[src/rtl/panel_pkg.sv]
// Shared definitions for the control-panel timer blocks.
package panel_pkg;

    typedef enum logic [0:0] {
        IDLE = 1'b0,
        PEND = 1'b1
    } timer_irq_state_t;

    localparam int LAMP_DIV_DEFAULT = 50;

endpackage

[src/rtl/timer_irq_if.sv]
// Tick / acknowledge / status bundle between panel timer, interrupt system and timer_irq.
interface timer_irq_if #(
    parameter int OVF_WIDTH = 4
);
    logic                 zegar;
    logic                 irq_clr;
    logic                 ovf_clr;
    logic                 irq;
    logic [OVF_WIDTH-1:0] ovf;
    logic                 lamp;

    modport master (
        output zegar, irq_clr, ovf_clr,
        input  irq, ovf, lamp
    );

    modport slave (
        input  zegar, irq_clr, ovf_clr,
        output irq, ovf, lamp
    );
endinterface

[src/rtl/tick_div.sv]
// Tick divider: toggles a registered output every DIV input ticks; reusable for panel blinkers.
module tick_div
    import panel_pkg::*;
#(
    parameter int DIV = LAMP_DIV_DEFAULT
) (
    input  logic clk_sys,
    input  logic rst,
    input  logic tick,
    output logic out
);
    localparam int            CW   = $clog2(DIV + 1);
    localparam logic [CW-1:0] LAST = CW'(DIV - 1);

    logic [CW-1:0] cnt_r;
    logic          out_r;

    // Count ticks, wrap at DIV and flip the output on each wrap.
    always_ff @(posedge clk_sys) begin
        if (rst) begin
            cnt_r <= '0;
            out_r <= 1'b0;
        end else if (tick) begin
            if (cnt_r == LAST) begin
                cnt_r <= '0;
                out_r <= ~out_r;
            end else begin
                cnt_r <= cnt_r + CW'(1'b1);
            end
        end else begin
            cnt_r <= cnt_r;
            out_r <= out_r;
        end
    end

    assign out = out_r;

endmodule

[src/rtl/timer_irq.sv]
// Clock-interrupt front end: tick-to-level request, lost-tick counter and clock lamp.
module timer_irq
    import panel_pkg::*;
#(
    parameter int OVF_WIDTH = 4,
    parameter int LAMP_DIV  = LAMP_DIV_DEFAULT
) (
    input  logic        clk_sys,
    input  logic        rst,
    timer_irq_if.slave  bus
);
    localparam logic [OVF_WIDTH-1:0] OVF_MAX = '1;

    timer_irq_state_t      state_r;
    logic [OVF_WIDTH-1:0]  ovf_r;
    logic [OVF_WIDTH-1:0]  ovf_nxt_s;
    logic                  lost_s;
    logic                  lamp_s;

    // A tick is lost only when it lands on a pending request that is not being acknowledged.
    always_comb begin
        lost_s    = (state_r == PEND) && bus.zegar && !bus.irq_clr;
        ovf_nxt_s = ovf_r;
        if (bus.ovf_clr) begin
            ovf_nxt_s = lost_s ? OVF_WIDTH'(1'b1) : '0;
        end else if (lost_s && (ovf_r != OVF_MAX)) begin
            ovf_nxt_s = ovf_r + OVF_WIDTH'(1'b1);
        end else begin
            ovf_nxt_s = ovf_r;
        end
    end

    // Request FSM and saturating lost-tick register; a same-cycle tick re-arms over an acknowledge.
    always_ff @(posedge clk_sys) begin
        if (rst) begin
            state_r <= IDLE;
            ovf_r   <= '0;
        end else begin
            ovf_r <= ovf_nxt_s;
            case (state_r)
                IDLE: begin
                    if (bus.zegar) begin
                        state_r <= PEND;
                    end else begin
                        state_r <= IDLE;
                    end
                end
                PEND: begin
                    if (bus.irq_clr && !bus.zegar) begin
                        state_r <= IDLE;
                    end else begin
                        state_r <= PEND;
                    end
                end
                default: begin
                    state_r <= IDLE;
                end
            endcase
        end
    end

    tick_div #(
        .DIV (LAMP_DIV)
    ) u_lamp_div (
        .clk_sys (clk_sys),
        .rst     (rst),
        .tick    (bus.zegar),
        .out     (lamp_s)
    );

    assign bus.irq  = (state_r == PEND);
    assign bus.ovf  = ovf_r;
    assign bus.lamp = lamp_s;

endmodule

[src/flat_wrapper.sv]
// flat-port wrapper written by rule: the top's interface ports become plain ports
module timer_irq_flat import panel_pkg::*;
#(
    parameter int OVF_WIDTH = 4,
    parameter int LAMP_DIV  = LAMP_DIV_DEFAULT
)
  (clk_sys, rst, bus_zegar, bus_irq_clr, bus_ovf_clr, bus_irq, bus_ovf, bus_lamp);
  timer_irq_if #(.OVF_WIDTH(OVF_WIDTH)) bus_i ();
  input  logic clk_sys;
  input  logic rst;
  input wire logic [$bits(bus_i.zegar)-1:0] bus_zegar;
  input wire logic [$bits(bus_i.irq_clr)-1:0] bus_irq_clr;
  input wire logic [$bits(bus_i.ovf_clr)-1:0] bus_ovf_clr;
  output wire logic [$bits(bus_i.irq)-1:0] bus_irq;
  output wire logic [$bits(bus_i.ovf)-1:0] bus_ovf;
  output wire logic [$bits(bus_i.lamp)-1:0] bus_lamp;
  assign bus_i.zegar = bus_zegar;
  assign bus_i.irq_clr = bus_irq_clr;
  assign bus_i.ovf_clr = bus_ovf_clr;
  assign bus_irq = bus_i.irq;
  assign bus_ovf = bus_i.ovf;
  assign bus_lamp = bus_i.lamp;
  timer_irq #(.OVF_WIDTH(OVF_WIDTH), .LAMP_DIV(LAMP_DIV)) u_core (.clk_sys(clk_sys), .rst(rst), .bus(bus_i));
endmodule
[config.mk]
export PLATFORM = asap7
export DESIGN_NAME = timer_irq_flat
export DESIGN_NICKNAME = d
export VERILOG_FILES = /design/src/rtl/panel_pkg.sv /design/src/rtl/timer_irq_if.sv /design/src/rtl/tick_div.sv /design/src/rtl/timer_irq.sv /design/src/flat_wrapper.sv
export SDC_FILE = /design/constraint.sdc
export NUM_CORES = 1
export LEC_CHECK = 0
export ABC_AREA = 1
export BUFFER_PORTS_ARGS = -buffer_cell BUFx2_ASAP7_75t_R
export CAP_MARGIN = 0
export CELL_PAD_IN_SITES_DETAIL_PLACEMENT = 1
export CELL_PAD_IN_SITES_GLOBAL_PLACEMENT = 1
export CORE_MARGIN = 1.2
export CORE_UTILIZATION = 45
export CORNER = WC
export CTS_BUF_LIST = BUFx4_ASAP7_75t_R BUFx8_ASAP7_75t_R
export CTS_CLUSTER_SIZE = 30
export DETAILED_ROUTE_END_ITERATION = 16
export PLACE_DENSITY = 0.88
export SYNTH_ARGS = -nofsm -noshare
export SYNTH_HDL_FRONTEND = slang
export SYNTH_SLANG_ARGS = --single-unit
[constraint.sdc]
# times in ps, capacitances in fF
create_clock -name clk_sys -period 339 [get_ports clk_sys]
set_clock_uncertainty 10 [all_clocks]
set_input_delay 16.95 -clock clk_sys [delete_from_list [all_inputs] [get_ports clk_sys]]
set_output_delay 16.95 -clock clk_sys [all_outputs]
set_load 1 [all_outputs]
Word level (Yosys, flattened, before mapping):

Index checks and enable logic that the tools add are counted.

* register bits: 12
* bits of input ports: 5
* output and inout bits: 6
* word-level logic and storage cells: 25

* add/subtract/negate cells: 2
* equal/unequal tests: 2
* muxes and demuxes: 7
* bitwise operators: 2
* reductions and logical operators: 8

Operators by type and width (number)
* two-way mux 4 bit: 2
* adder 6 x 1 -> 6 bit (second input constant): 1
* equality test 6 bit (second input constant): 1
* two-way mux 6 bit: 1
* adder 4 x 1 -> 4 bit (second input constant): 1
* logical AND 1 bit: 4
* inequality test 4 bit (second input constant): 1
* two-way mux 1 bit: 3
* zero test 1 bit: 2
* inverter 1 bit: 2
* case mux 1 bit (2 select lines): 1
* AND reduction 2 bit: 1
* nonzero test 2 bit: 1

Longest topological paths before layout:

Gate-level depths: netlist of run 1.

* word-level depth: 5
* gate-level depth with buffers: 6
* gate-level depth less buffers: 6

Hierarchy:

A second synthesis of run 1 with hierarchy kept.

* cells, all modules: 85
* area, all modules: 10.556 sq um

By module, submodules not included
* tick_div: times used 1, cells each 46, area an instance 6.124 sq um
* timer_irq: times used 1, cells each 39, area an instance 4.432 sq um

Worst setup path after synthesis of run 1:

Ideal clock, no wire load.

* path type: reg2reg
* start point: reg u_core.u_lamp_div.cnt_r[1]
* end point: reg u_core.u_lamp_div.cnt_r[4]
* library setup time: 28.7 ps
* data arrival time: 259.4 ps
* required time: 300.3 ps
* path slack: 41.0 ps
* stages on the path, launching flop included: 6
* clock period less this slack: 298.0 ps
* cell sequence: DFFHQNx1 INVx3 NAND3x2 NOR3x2 XOR2x2 NOR2x2

* word-level cells in the longest chain between the ends: 2
* elaborated cells on any way between the ends: 3

RTL lines
* start, declared: RTL line tick_div.sv:15 `logic [CW-1:0] cnt_r;`
* start signal, assigned: RTL line tick_div.sv:28 `cnt_r <= cnt_r + CW'(1'b1);`
* start signal, assigned: RTL line tick_div.sv:31 `cnt_r <= cnt_r;`
* adder 6 x 1 -> 6 bit / equality test 6 bit (equally long branches): RTL line tick_div.sv:28, tick_div.sv:24
* two-way mux 6 bit *: RTL line tick_div.sv:24 `if (cnt_r == LAST) begin`

Mark *: on every way between the ends. The rest lies on a longest branch, timed or not.
A chain may end at the register's enable or synchronous reset.

Final worst setup path of run 1:

* start point: reg u_core.ovf_r[0], in the netlist u_core.bus.ovf[0]
* end point: reg u_core.ovf_r[2], in the netlist u_core.bus.ovf[2]

* word-level cells in the longest chain between the ends: 3
* elaborated cells on any way between the ends: 6

RTL lines
* start, declared: RTL line timer_irq.sv:15 `logic [OVF_WIDTH-1:0] ovf_r;`
* start signal, assigned: RTL line timer_irq.sv:39 `ovf_r <= ovf_nxt_s;`
* adder 4 x 1 -> 4 bit / inequality test 4 bit (equally long branches): RTL line timer_irq.sv:27, timer_irq.sv:26
* two-way mux 4 bit / logical AND 1 bit (equally long branches): RTL line timer_irq.sv:26 `end else if (lost_s && (ovf_r != OVF_MAX)) begin`
* two-way mux 4 bit / nonzero test 2 bit (equally long branches)

Parallel ways exist; a longest one is shown, timed or not. The select of a mux whose other input is x is not followed.

==> results of run 1 <==
[how the worst max path moves through the flow]
stage,start,end,cells after the start,slack [ps]
floorplan,u_core.u_lamp_div.cnt_r[1],u_core.u_lamp_div.cnt_r[4],5,41
global placement,u_core.bus.ovf[0],u_core.bus.ovf[2],6,43
detailed placement,u_core.bus.ovf[0],u_core.bus.ovf[2],6,38
CTS,u_core.bus.ovf[0],u_core.bus.ovf[2],6,41
global route,u_core.bus.ovf[0],u_core.bus.ovf[2],6,28
finish,u_core.bus.ovf[0],u_core.bus.ovf[2],6,43
[stage by stage]
stage | std cells | hold WS [ps]
finish | 127 | 5.19
global route | 127 | 8.35
CTS | 127 | 5.17
detailed placement | 119 | 58.5
global placement | 119 | 57.3
floorplan | 73 | 24.1
[cells by family (layout without fill, tap and decap cells)]
| group | after synthesis | after routing | share of synthesized area [%] |
|---|---|---|---|
| AOI/OAI and AO/OA | 13 | 13 | 15.4 |
| DFF | 12 | 12 | 33.9 |
| and+or+nand+nor | 32 | 32 | 40.8 |
| buffers and inverters | 15 | 35 | 8.46 |
| xor gates and xnor gates | 1 | 1 | 1.55 |
[power groups by stage]
stage,sequential (mW),combinational (mW),clock (mW)
after global routing,0.0345,0.00886,0.0328
after detailed placement,0.0357,0.00791,0
after global placement,0.0356,0.00775,0
after floorplan,0.0358,0.00566,0
after CTS,0.0345,0.00849,0.0315
final,0.0345,0.00839,0.0312
[final cells by class]
class | count | area (sq um)
tap | 34 | 0.991
sequential | 12 | 3.50
clock buffer | 4 | 0.481
multi-input combinational | 46 | 5.96
inverter | 15 | 0.875
fill | 150 | 8.59
timing repair buffer | 16 | 1.17
[sequential cells by signal, summed over array words and instances (netlist names)]
name                     count
u_core.u_lamp_div.cnt_r      6
u_core.bus.irq               1
u_core.u_lamp_div.out        1
u_core.bus.ovf               4
[synthesized netlist by cell type]
cell and number:
NAND3x2 1, INVx8 1, INVx3 2, OA21x2 1, NOR3x2 1, NAND2x2 4
AND2x2 3, XOR2x2 1, INVx2 4, NOR2x2 5, AND3x1 2, NAND2x1 5
AO21x1 1, AND3x2 1, AND4x2 1, AOI21x1 5, AND2x4 3, AND3x4 1
NAND3x1 2, OAI21x1 5, INVx1 8, NOR2x1 3, DFFHQNx1 12, AO31x2 1
[critical path: cells and delay by family, from the launching register on]
family           cells  cell delay [ps]
AO/OA/AOI/OAI        1               18
AND/OR/NAND/NOR      5              148
flip-flops           1              102
[routing by layer]
layer | vias to the layer above | global-route usage, % | wire (um)
M1 | 266 | - | -
M2 | 324 | 8.82 | 63
M3 | 18 | 9.09 | 81
M4 | 12 | 2.13 | 6
M5 | 0 | 2.35 | 9
M6 | 0 | 0 | 0
M7 | - | 0 | 0
==> impl_metrics.py, run 1 <==
metrics = {
    "clocking": {
        "ctsResizeCount": 0,
        "clk_pin_slew_ps": 25,
        "max-clock-path-buffers": 2,
        "clk_latency_ps": 69,
        "holdBufCountCts": 4,
        "htreeDepth": 1,
        "clockRootBuffer": "BUFx4",
        "postCtsSetupBuffers": 0,
        "cts_buffers": 3,
        "clock-sinks": 12,
        "cts_tree": "done",
    },
    "pwr": {
        "power.leakage_nw": 163,
        "power.switching_mw": 0.0165,
        "power_frac_seq_pct": 46.6,
        "intPower_mw": 0.0575,
        "clockPowerShare_pct": 42.1,
        "powerDensity_nw_per_um2": 5710,
        "comb_power_share_pct": 11.3,
        "swShare_pct": 22.2,
        "power_mw": 0.0741,
        "ir_drop_v": 0.00268,
    },
    "detailed_routing": {
        "ant_nets": 0,
        "first_iter_violations": 13,
        "viasPerCell": 4.88,
        "drcViolationCount": 0,
        "vias": 620,
        "totalWireLength_um": 162,
        "post_drt_wl_per_cell_um": 1.28,
        "drtPass1Iterations": 2,
    },
    "synthesis": {
        "ys_ff_latch": 12,
        "seq_area_frac_synth_pct": 33.9,
        "synth_cell_types": 24,
        "yosysWarnings": 1,
        "netlist.area_leader.share_pct": 33.9,
        "netlist_instances": 73,
        "synth.area.top_cells": "DFFHQNx1, NOR2x2, NAND2x2, AOI21x1, OAI21x1",
        "yosysTopAreaCell": "DFFHQNx1",
        "syn-num-nets": 78,
        "synth.avg_cell_area_sq_um": 0.142,
        "synth_area_sq_um": 10.3,
    },
    "die": {
        "initial_core_util_pct": 47.9,
        "io_pins": 11,
        "core-area_sq_um": 21.6,
        "die_area_sq_um": 51.7,
        "rows": 17,
        "die_w_um": 7.19,
        "fp.dieH_um": 7.19,
    },
    "cells_and_area": {
        "final_cell_mix": "BUFx2, DFFHQNx1, INVx1",
        "finalInstanceArea_sq_um": 13.0,
        "final_layout_size_suffix_gt1_share_pct": 53.8,
        "final_common_cell": "BUFx2",
        "fin_util_pct": 60.2,
        "nets": 99,
        "num_antenna_cells": 0,
        "syn2layout_area_growth_pct": 25.5,
    },
    "placed_design": {
        "place_congestion": 0.454,
        "numPortBuffers": 10,
        "dpl.hpwl_um": 135,
        "dp_slack_ps": 37.8,
        "dpl_cell_area_sq_um": 12.2,
    },
    "hold_path": {
        "hold_path_depth": 5,
        "whs_endpoint": "u_core.bus.ovf[2]",
        "hold_class": "input port to flip-flop",
        "min_from": "bus_ovf_clr",
    },
    "worst_setup_path": {
        "regToRegSetupSlack_ps": 43,
        "cp.arrival_ps": 338,
        "start_kind": "flip-flop",
        "cpPeakStageDelay_ps": 102,
        "crit_slowest_cell": "DFFHQNx1",
        "crit_top_cell": "AND2x4",
        "worstSetupPathType": "flip-flop to flip-flop",
        "r2r-end": "u_core.bus.ovf[2]",
        "r2r_cells": 6,
        "reg2reg_from": "u_core.bus.ovf[0]",
        "worstPathCellList": "NOR2x2, AND2x4, NAND2x2, AND2x4, NAND2x1, AOI21x1",
        "path_max_fanout": 3,
        "worst_ep_required_time_ps": 381,
        "critPathCaptureType": "flip-flop",
    },
    "sta": {
        "max-slew-margin-rel_pct": 70.0,
        "max_freq_ghz": 3.38,
        "fin_ws_ps": 42.7,
        "worst_slew_pin_slew_ps": 96.0,
        "maxSlewViolCount": 0,
        "period_needed_ps": 296,
        "fin_crit_sh_pct": 87.4,
        "timing_hold_violations_final": 0,
        "setup-violations-final": 0,
        "rsz0062_at_grt": "false",
        "finalSetupTns_ps": 0,
    },
    "global_routing": {
        "track_usage_pct": 4.58,
        "grt_max_degree": 9,
        "overflow": 0,
        "grt_first_pass_wirelength_um": 290,
        "grt_pass1_vias": 674,
    },
    "run_status": {
        "status": "completed",
    },
    "run": {
        "drv_cap": 0,
    },
}
No activity file was read; power rests on OpenSTA's default activity.
==> run 2, diff against run 1 <==
Settings changed: CELL_PAD_IN_SITES_GLOBAL_PLACEMENT 1 to 2, CORE_UTILIZATION 45 to 39, PLACE_DENSITY 0.88 to 0.91.
==> impl_metrics.py, run 2 (synthesized netlist as in run 1, its figures left out) <==
metrics = {
    "worst_setup_path": {
        "regToRegSetupSlack_ps": 48,
        "critPathCaptureType": "flip-flop",
        "start_kind": "flip-flop",
        "reg2reg_from": "u_core.bus.ovf[0]",
        "r2r-end": "u_core.bus.ovf[2]",
        "cp.arrival_ps": 331,
        "path_max_fanout": 3,
        "r2r_cells": 6,
        "worst_ep_required_time_ps": 379,
        "worstSetupPathType": "flip-flop to flip-flop",
    },
    "sta": {
        "max-slew-margin-rel_pct": 70.2,
        "rsz0062_at_grt": "false",
        "fin_crit_sh_pct": 85.8,
        "finalSetupTns_ps": 0,
        "setup-violations-final": 0,
        "max_freq_ghz": 3.44,
        "timing_hold_violations_final": 0,
        "whs_ps": 5.03,
        "period_needed_ps": 291,
        "maxSlewViolCount": 0,
        "worst_slew_pin_slew_ps": 95.4,
    },
    "run_status": {
        "status": "completed",
    },
    "global_routing": {
        "grt_pass1_vias": 668,
        "track_usage_pct": 3.82,
        "grt_first_pass_wirelength_um": 271,
        "grt_max_degree": 9,
        "overflow": 0,
    },
    "cells_and_area": {
        "nets": 99,
        "multi_input_area_sq_um": 5.96,
        "top_register": "u_core.u_lamp_div.cnt_r",
        "finalInstanceArea_sq_um": 13.0,
        "syn2layout_area_growth_pct": 26.1,
        "n_fill_cell": 180,
        "fin_util_pct": 52.8,
        "final_common_cell": "BUFx2",
        "final_cell_mix": "BUFx2, DFFHQNx1, INVx1",
        "largest_reg_flops": 6,
        "num_antenna_cells": 0,
        "final_layout_size_suffix_gt1_share_pct": 53.8,
        "regArea_sq_um": 3.50,
    },
    "hold_path": {
        "min_from": "bus_irq_clr",
        "hold_class": "input port to flip-flop",
        "hold_path_depth": 4,
        "whs_endpoint": "u_core.bus.irq",
    },
    "pwr": {
        "power.leakage_nw": 163,
        "powerDensity_nw_per_um2": 5680,
        "ir_drop_v": 0.00240,
        "power_mw": 0.0740,
    },
    "clocking": {
        "ctsResizeCount": 0,
        "cts_tree": "done",
        "clockRootBuffer": "BUFx4",
        "clk_latency_ps": 70,
        "holdBufCountCts": 4,
        "htreeDepth": 1,
        "clock-sinks": 12,
        "postCtsSetupBuffers": 0,
        "clk_pin_slew_ps": 24,
        "cts_buffers": 3,
        "max-clock-path-buffers": 2,
    },
    "die": {
        "io_pins": 11,
        "initial_core_util_pct": 41.9,
        "die_area_sq_um": 57.0,
        "rows": 18,
        "core-area_sq_um": 24.7,
        "fp.dieH_um": 7.55,
        "die_w_um": 7.55,
    },
    "placed_design": {
        "dpl.hpwl_um": 128,
        "dpl_cell_area_sq_um": 12.3,
        "numPortBuffers": 10,
        "place_congestion": 0.445,
    },
    "detailed_routing": {
        "drtPass1Iterations": 2,
        "post_drt_wl_per_cell_um": 1.17,
        "ant_nets": 0,
        "drcViolationCount": 0,
        "totalWireLength_um": 151,
        "viasPerCell": 4.81,
        "first_iter_violations": 3,
        "vias": 621,
    },
    "run": {
        "drv_cap": 0,
    },
}
[run 2: cell counts in the layout (fill, tap and decap cells not counted)]
No cell type changed its count.
[run 2: layout make-up]
type	count	share of cell area [%]
clock buffers	4	3.69
inverters	15	6.71
multi-input cells	46	45.7
flip-flops and latches	12	26.8
well taps	36	8.05
repair buffers	16	8.95
[run 2: how the worst max path moves through the flow]
| stage | to | depth (start not counted) | startpoint | slack, ps |
|---|---|---|---|---|
| global placement | u_core.bus.ovf[2] | 6 | u_core.bus.ovf[0] | 44 |
| finish | u_core.bus.ovf[2] | 6 | u_core.bus.ovf[0] | 48 |
| global route | u_core.bus.ovf[2] | 6 | u_core.bus.ovf[0] | 34 |
| detailed placement | u_core.bus.ovf[2] | 6 | u_core.bus.ovf[0] | 44 |
| floorplan | u_core.u_lamp_div.cnt_r[4] | 5 | u_core.u_lamp_div.cnt_r[1] | 41 |
| CTS | u_core.bus.ovf[2] | 6 | u_core.bus.ovf[0] | 45 |
[run 2: through the flow]
stage,setup WS (ps),cells
floorplan,41.0,73
global placement,44.0,121
detailed placement,44.0,121
CTS,45.1,129
global route,33.6,129
finish,48.1,129
[run 2: layer usage]
layer | routed length [um] | vias up | GRT usage (%)
M1 | - | 265 | -
M2 | 64 | 328 | 7.56
M3 | 70 | 16 | 7.12
M4 | 9 | 12 | 2.23
M5 | 7 | 0 | 1.91
M6 | 0 | 0 | 0
M7 | 0 | - | 0
[run 2: critical path, stage by stage, from the launching register on]
cell	delay, ps
DFFHQNx1	100
NOR2x2	36
AND2x4	38
NAND2x2	22
AND2x4	35
NAND2x1	14
AOI21x1	18
[run 2: power breakdown]
part	leakage (nW)	total (mW)	internal (mW)	switching [mW]
Clock	8.25	0.0311	0.0201	0.0110
Sequential	31.1	0.0345	0.0338	0.000615
Combinational	123	0.00838	0.00357	0.00468
==> run 3, diff against run 2 <==
Settings changed: ABC_AREA 1 to unset, CORE_UTILIZATION 39 to 36, PLACE_DENSITY 0.91 to 0.89.
==> impl_metrics.py, run 3 <==
metrics = {
    "sta": {
        "timing_hold_violations_final": 0,
        "max-slew-margin-rel_pct": 71.4,
        "setup-violations-final": 0,
        "fin_crit_sh_pct": 90.8,
        "max_freq_ghz": 3.25,
        "finalSetupTns_ps": 0,
        "maxSlewViolCount": 0,
        "period_needed_ps": 308,
        "rsz0062_at_grt": "false",
        "worst_slew_pin_slew_ps": 91.4,
    },
    "die": {
        "die_w_um": 7.18,
        "die_area_sq_um": 51.5,
        "fp.dieH_um": 7.18,
        "rows": 17,
        "io_pins": 11,
        "initial_core_util_pct": 38.1,
        "core-area_sq_um": 21.6,
    },
    "synthesis": {
        "ys.flop_type": "DFFHQNx1",
        "synth.area.top_cells": "DFFHQNx1, INVx1, XNOR2x2, AND3x1, NOR2x1",
        "seq_area_frac_synth_pct": 42.6,
        "syn-num-nets": 68,
        "netlist.area_leader.share_pct": 42.6,
        "synthArstFlopShare_pct": 0,
        "ys_ff_latch": 12,
        "synth.avg_cell_area_sq_um": 0.131,
        "synth_area_sq_um": 8.22,
        "yosysWarnings": 1,
        "synthTopCellsByCount": "DFFHQNx1, INVx1, AND3x1, NOR2x1",
        "netlist_instances": 63,
        "yosysTopAreaCell": "DFFHQNx1",
        "synth_cell_types": 22,
    },
    "placed_design": {
        "numPortBuffers": 10,
        "dpl.hpwl_um": 107,
        "placed_cells": 105,
        "place_congestion": 0.459,
    },
    "clocking": {
        "clk_latency_ps": 68,
        "clock-sinks": 12,
        "clk_pin_slew_ps": 23,
        "max-clock-path-buffers": 2,
        "htreeDepth": 1,
        "cts_tree": "done",
        "cts_buffers": 3,
        "postCtsSetupBuffers": 0,
        "clockRootBuffer": "BUFx4",
    },
    "pwr": {
        "clockPowerShare_pct": 35.1,
        "power.switching_mw": 0.0138,
        "swShare_pct": 21.5,
        "ir_drop_v": 0.00227,
        "power.leakage_nw": 119,
        "intPower_mw": 0.0500,
        "power_frac_seq_pct": 54.8,
        "powerDensity_nw_per_um2": 6190,
        "comb_power_share_pct": 10.1,
        "power_mw": 0.0639,
    },
    "global_routing": {
        "grt_first_pass_wirelength_um": 238,
        "grt_pass1_vias": 599,
        "grt_max_degree": 7,
        "overflow": 0,
        "track_usage_pct": 3.68,
    },
    "cells_and_area": {
        "num_antenna_cells": 0,
        "largest_reg_flops": 6,
        "final_cell_mix": "BUFx2, INVx1, DFFHQNx1, AND3x1, NOR2x1",
        "top_register": "u_core.u_lamp_div.cnt_r",
        "final_common_cell": "BUFx2",
        "final_layout_size_suffix_gt1_share_pct": 35.4,
        "nets": 86,
        "stdcell_count": 113,
        "syn2layout_area_growth_pct": 25.5,
    },
    "detailed_routing": {
        "viasPerCell": 5.04,
        "totalWireLength_um": 134,
        "drtPass1Iterations": 2,
        "ant_nets": 0,
        "drcViolationCount": 0,
        "first_iter_violations": 18,
        "post_drt_wl_per_cell_um": 1.19,
        "vias": 570,
    },
    "run": {
        "drv_cap": 0,
    },
    "worst_setup_path": {
        "worstSetupPathType": "flip-flop to flip-flop",
        "path_max_fanout": 4,
        "critPathCaptureType": "flip-flop",
        "cp.arrival_ps": 349,
        "regToRegSetupSlack_ps": 31,
        "start_kind": "flip-flop",
        "worst_ep_required_time_ps": 381,
    },
    "run_status": {
        "status": "completed",
    },
    "hold_path": {
        "hold_class": "input port to flip-flop",
    },
}
[run 3: cell count changes in the layout (fill, tap and decap cells not counted), sizes merged, moves of 2 or more]
cell   before  now
NAND2       9    2
XNOR2       0    3
OR4         0    3
AND2        6    2
BUF        20   18
OAI21       5    2
INV        15   13
AO21        1    3
OA211       0    2
NOR2        8    4
AOI21       5    1
NAND3       3    1
[run 3: critical path: stages (launching register included)]
cell and delay, ps:
DFFHQNx1 92, INVx1 29, AND5x1 83, AO21x1 40, AND3x1 36
[run 3: routing by layer]
metal	global-route usage (%)	wire (um)	vias to the layer above
M7	0	0	-
M6	0	0	0
M5	1.77	4	0
M4	1.88	9	8
M3	7.00	61	22
M2	7.44	58	298
M1	-	-	242
[run 3: metrics by stage]
step	utilization [%]	worst slack [ps]	cell area (sq um)	hold slack (ps)
after detailed placement	44.8	25.3	9.65	40.5
after floorplan	-	35.1	8.22	1.79
final	47.9	31.2	10.3	8.53
after global placement	44.8	31.2	9.65	40.7
after CTS	47.9	30.7	10.3	8.48
after global routing	47.9	18.1	10.3	12.4
[run 3: power by group through the flow]
stage / registers (mW) / clock network (mW) / logic, mW
finish: 0.0350 / 0.0225 / 0.00643
global route: 0.0351 / 0.0241 / 0.00691
CTS: 0.0350 / 0.0230 / 0.00651
detailed placement: 0.0362 / 0 / 0.00571
global placement: 0.0362 / 0 / 0.00568
floorplan: 0.0360 / 0 / 0.00415
[run 3: logic make-up (layout without fill, tap and decap cells)]
group / after synthesis / after routing / synth area share (%)
flip-flops: 12 / 12 / 42.6
AND/OR/NAND/NOR: 22 / 22 / 26.6
XOR/XNOR: 3 / 3 / 5.85
buffers and inverters: 15 / 31 / 10.6
AO/OA/AOI/OAI: 11 / 11 / 14.4
[run 3: final timing paths]
| check | start | to | depth (start not counted) |
|---|---|---|---|
| worst min register to register | u_core.u_lamp_div.cnt_r[3] | u_core.u_lamp_div.cnt_r[3] | 2 |
| worst max register to register | u_core.u_lamp_div.cnt_r[4] | u_core.u_lamp_div.out | 4 |
| worst min-delay path | rst | u_core.u_lamp_div.cnt_r[5] | 4 |
| worst max-delay path | u_core.u_lamp_div.cnt_r[4] | u_core.u_lamp_div.out | 4 |
[run 3: layout make-up]
class,instances,area (sq um)
clock buffers,3,0.306
fillers,167,11.2
inverters,13,0.583
multi-input cells,36,3.85
flip-flops and latches,12,3.50
well taps,34,0.991
repair buffers,15,1.09
[run 3: timing repair]
item | CTS | global route
hold buffers | 5 | 0
setup endpoints to repair | 0 | 0
hold endpoints to repair | 7 | 0
gates resized for setup | 0 | 0
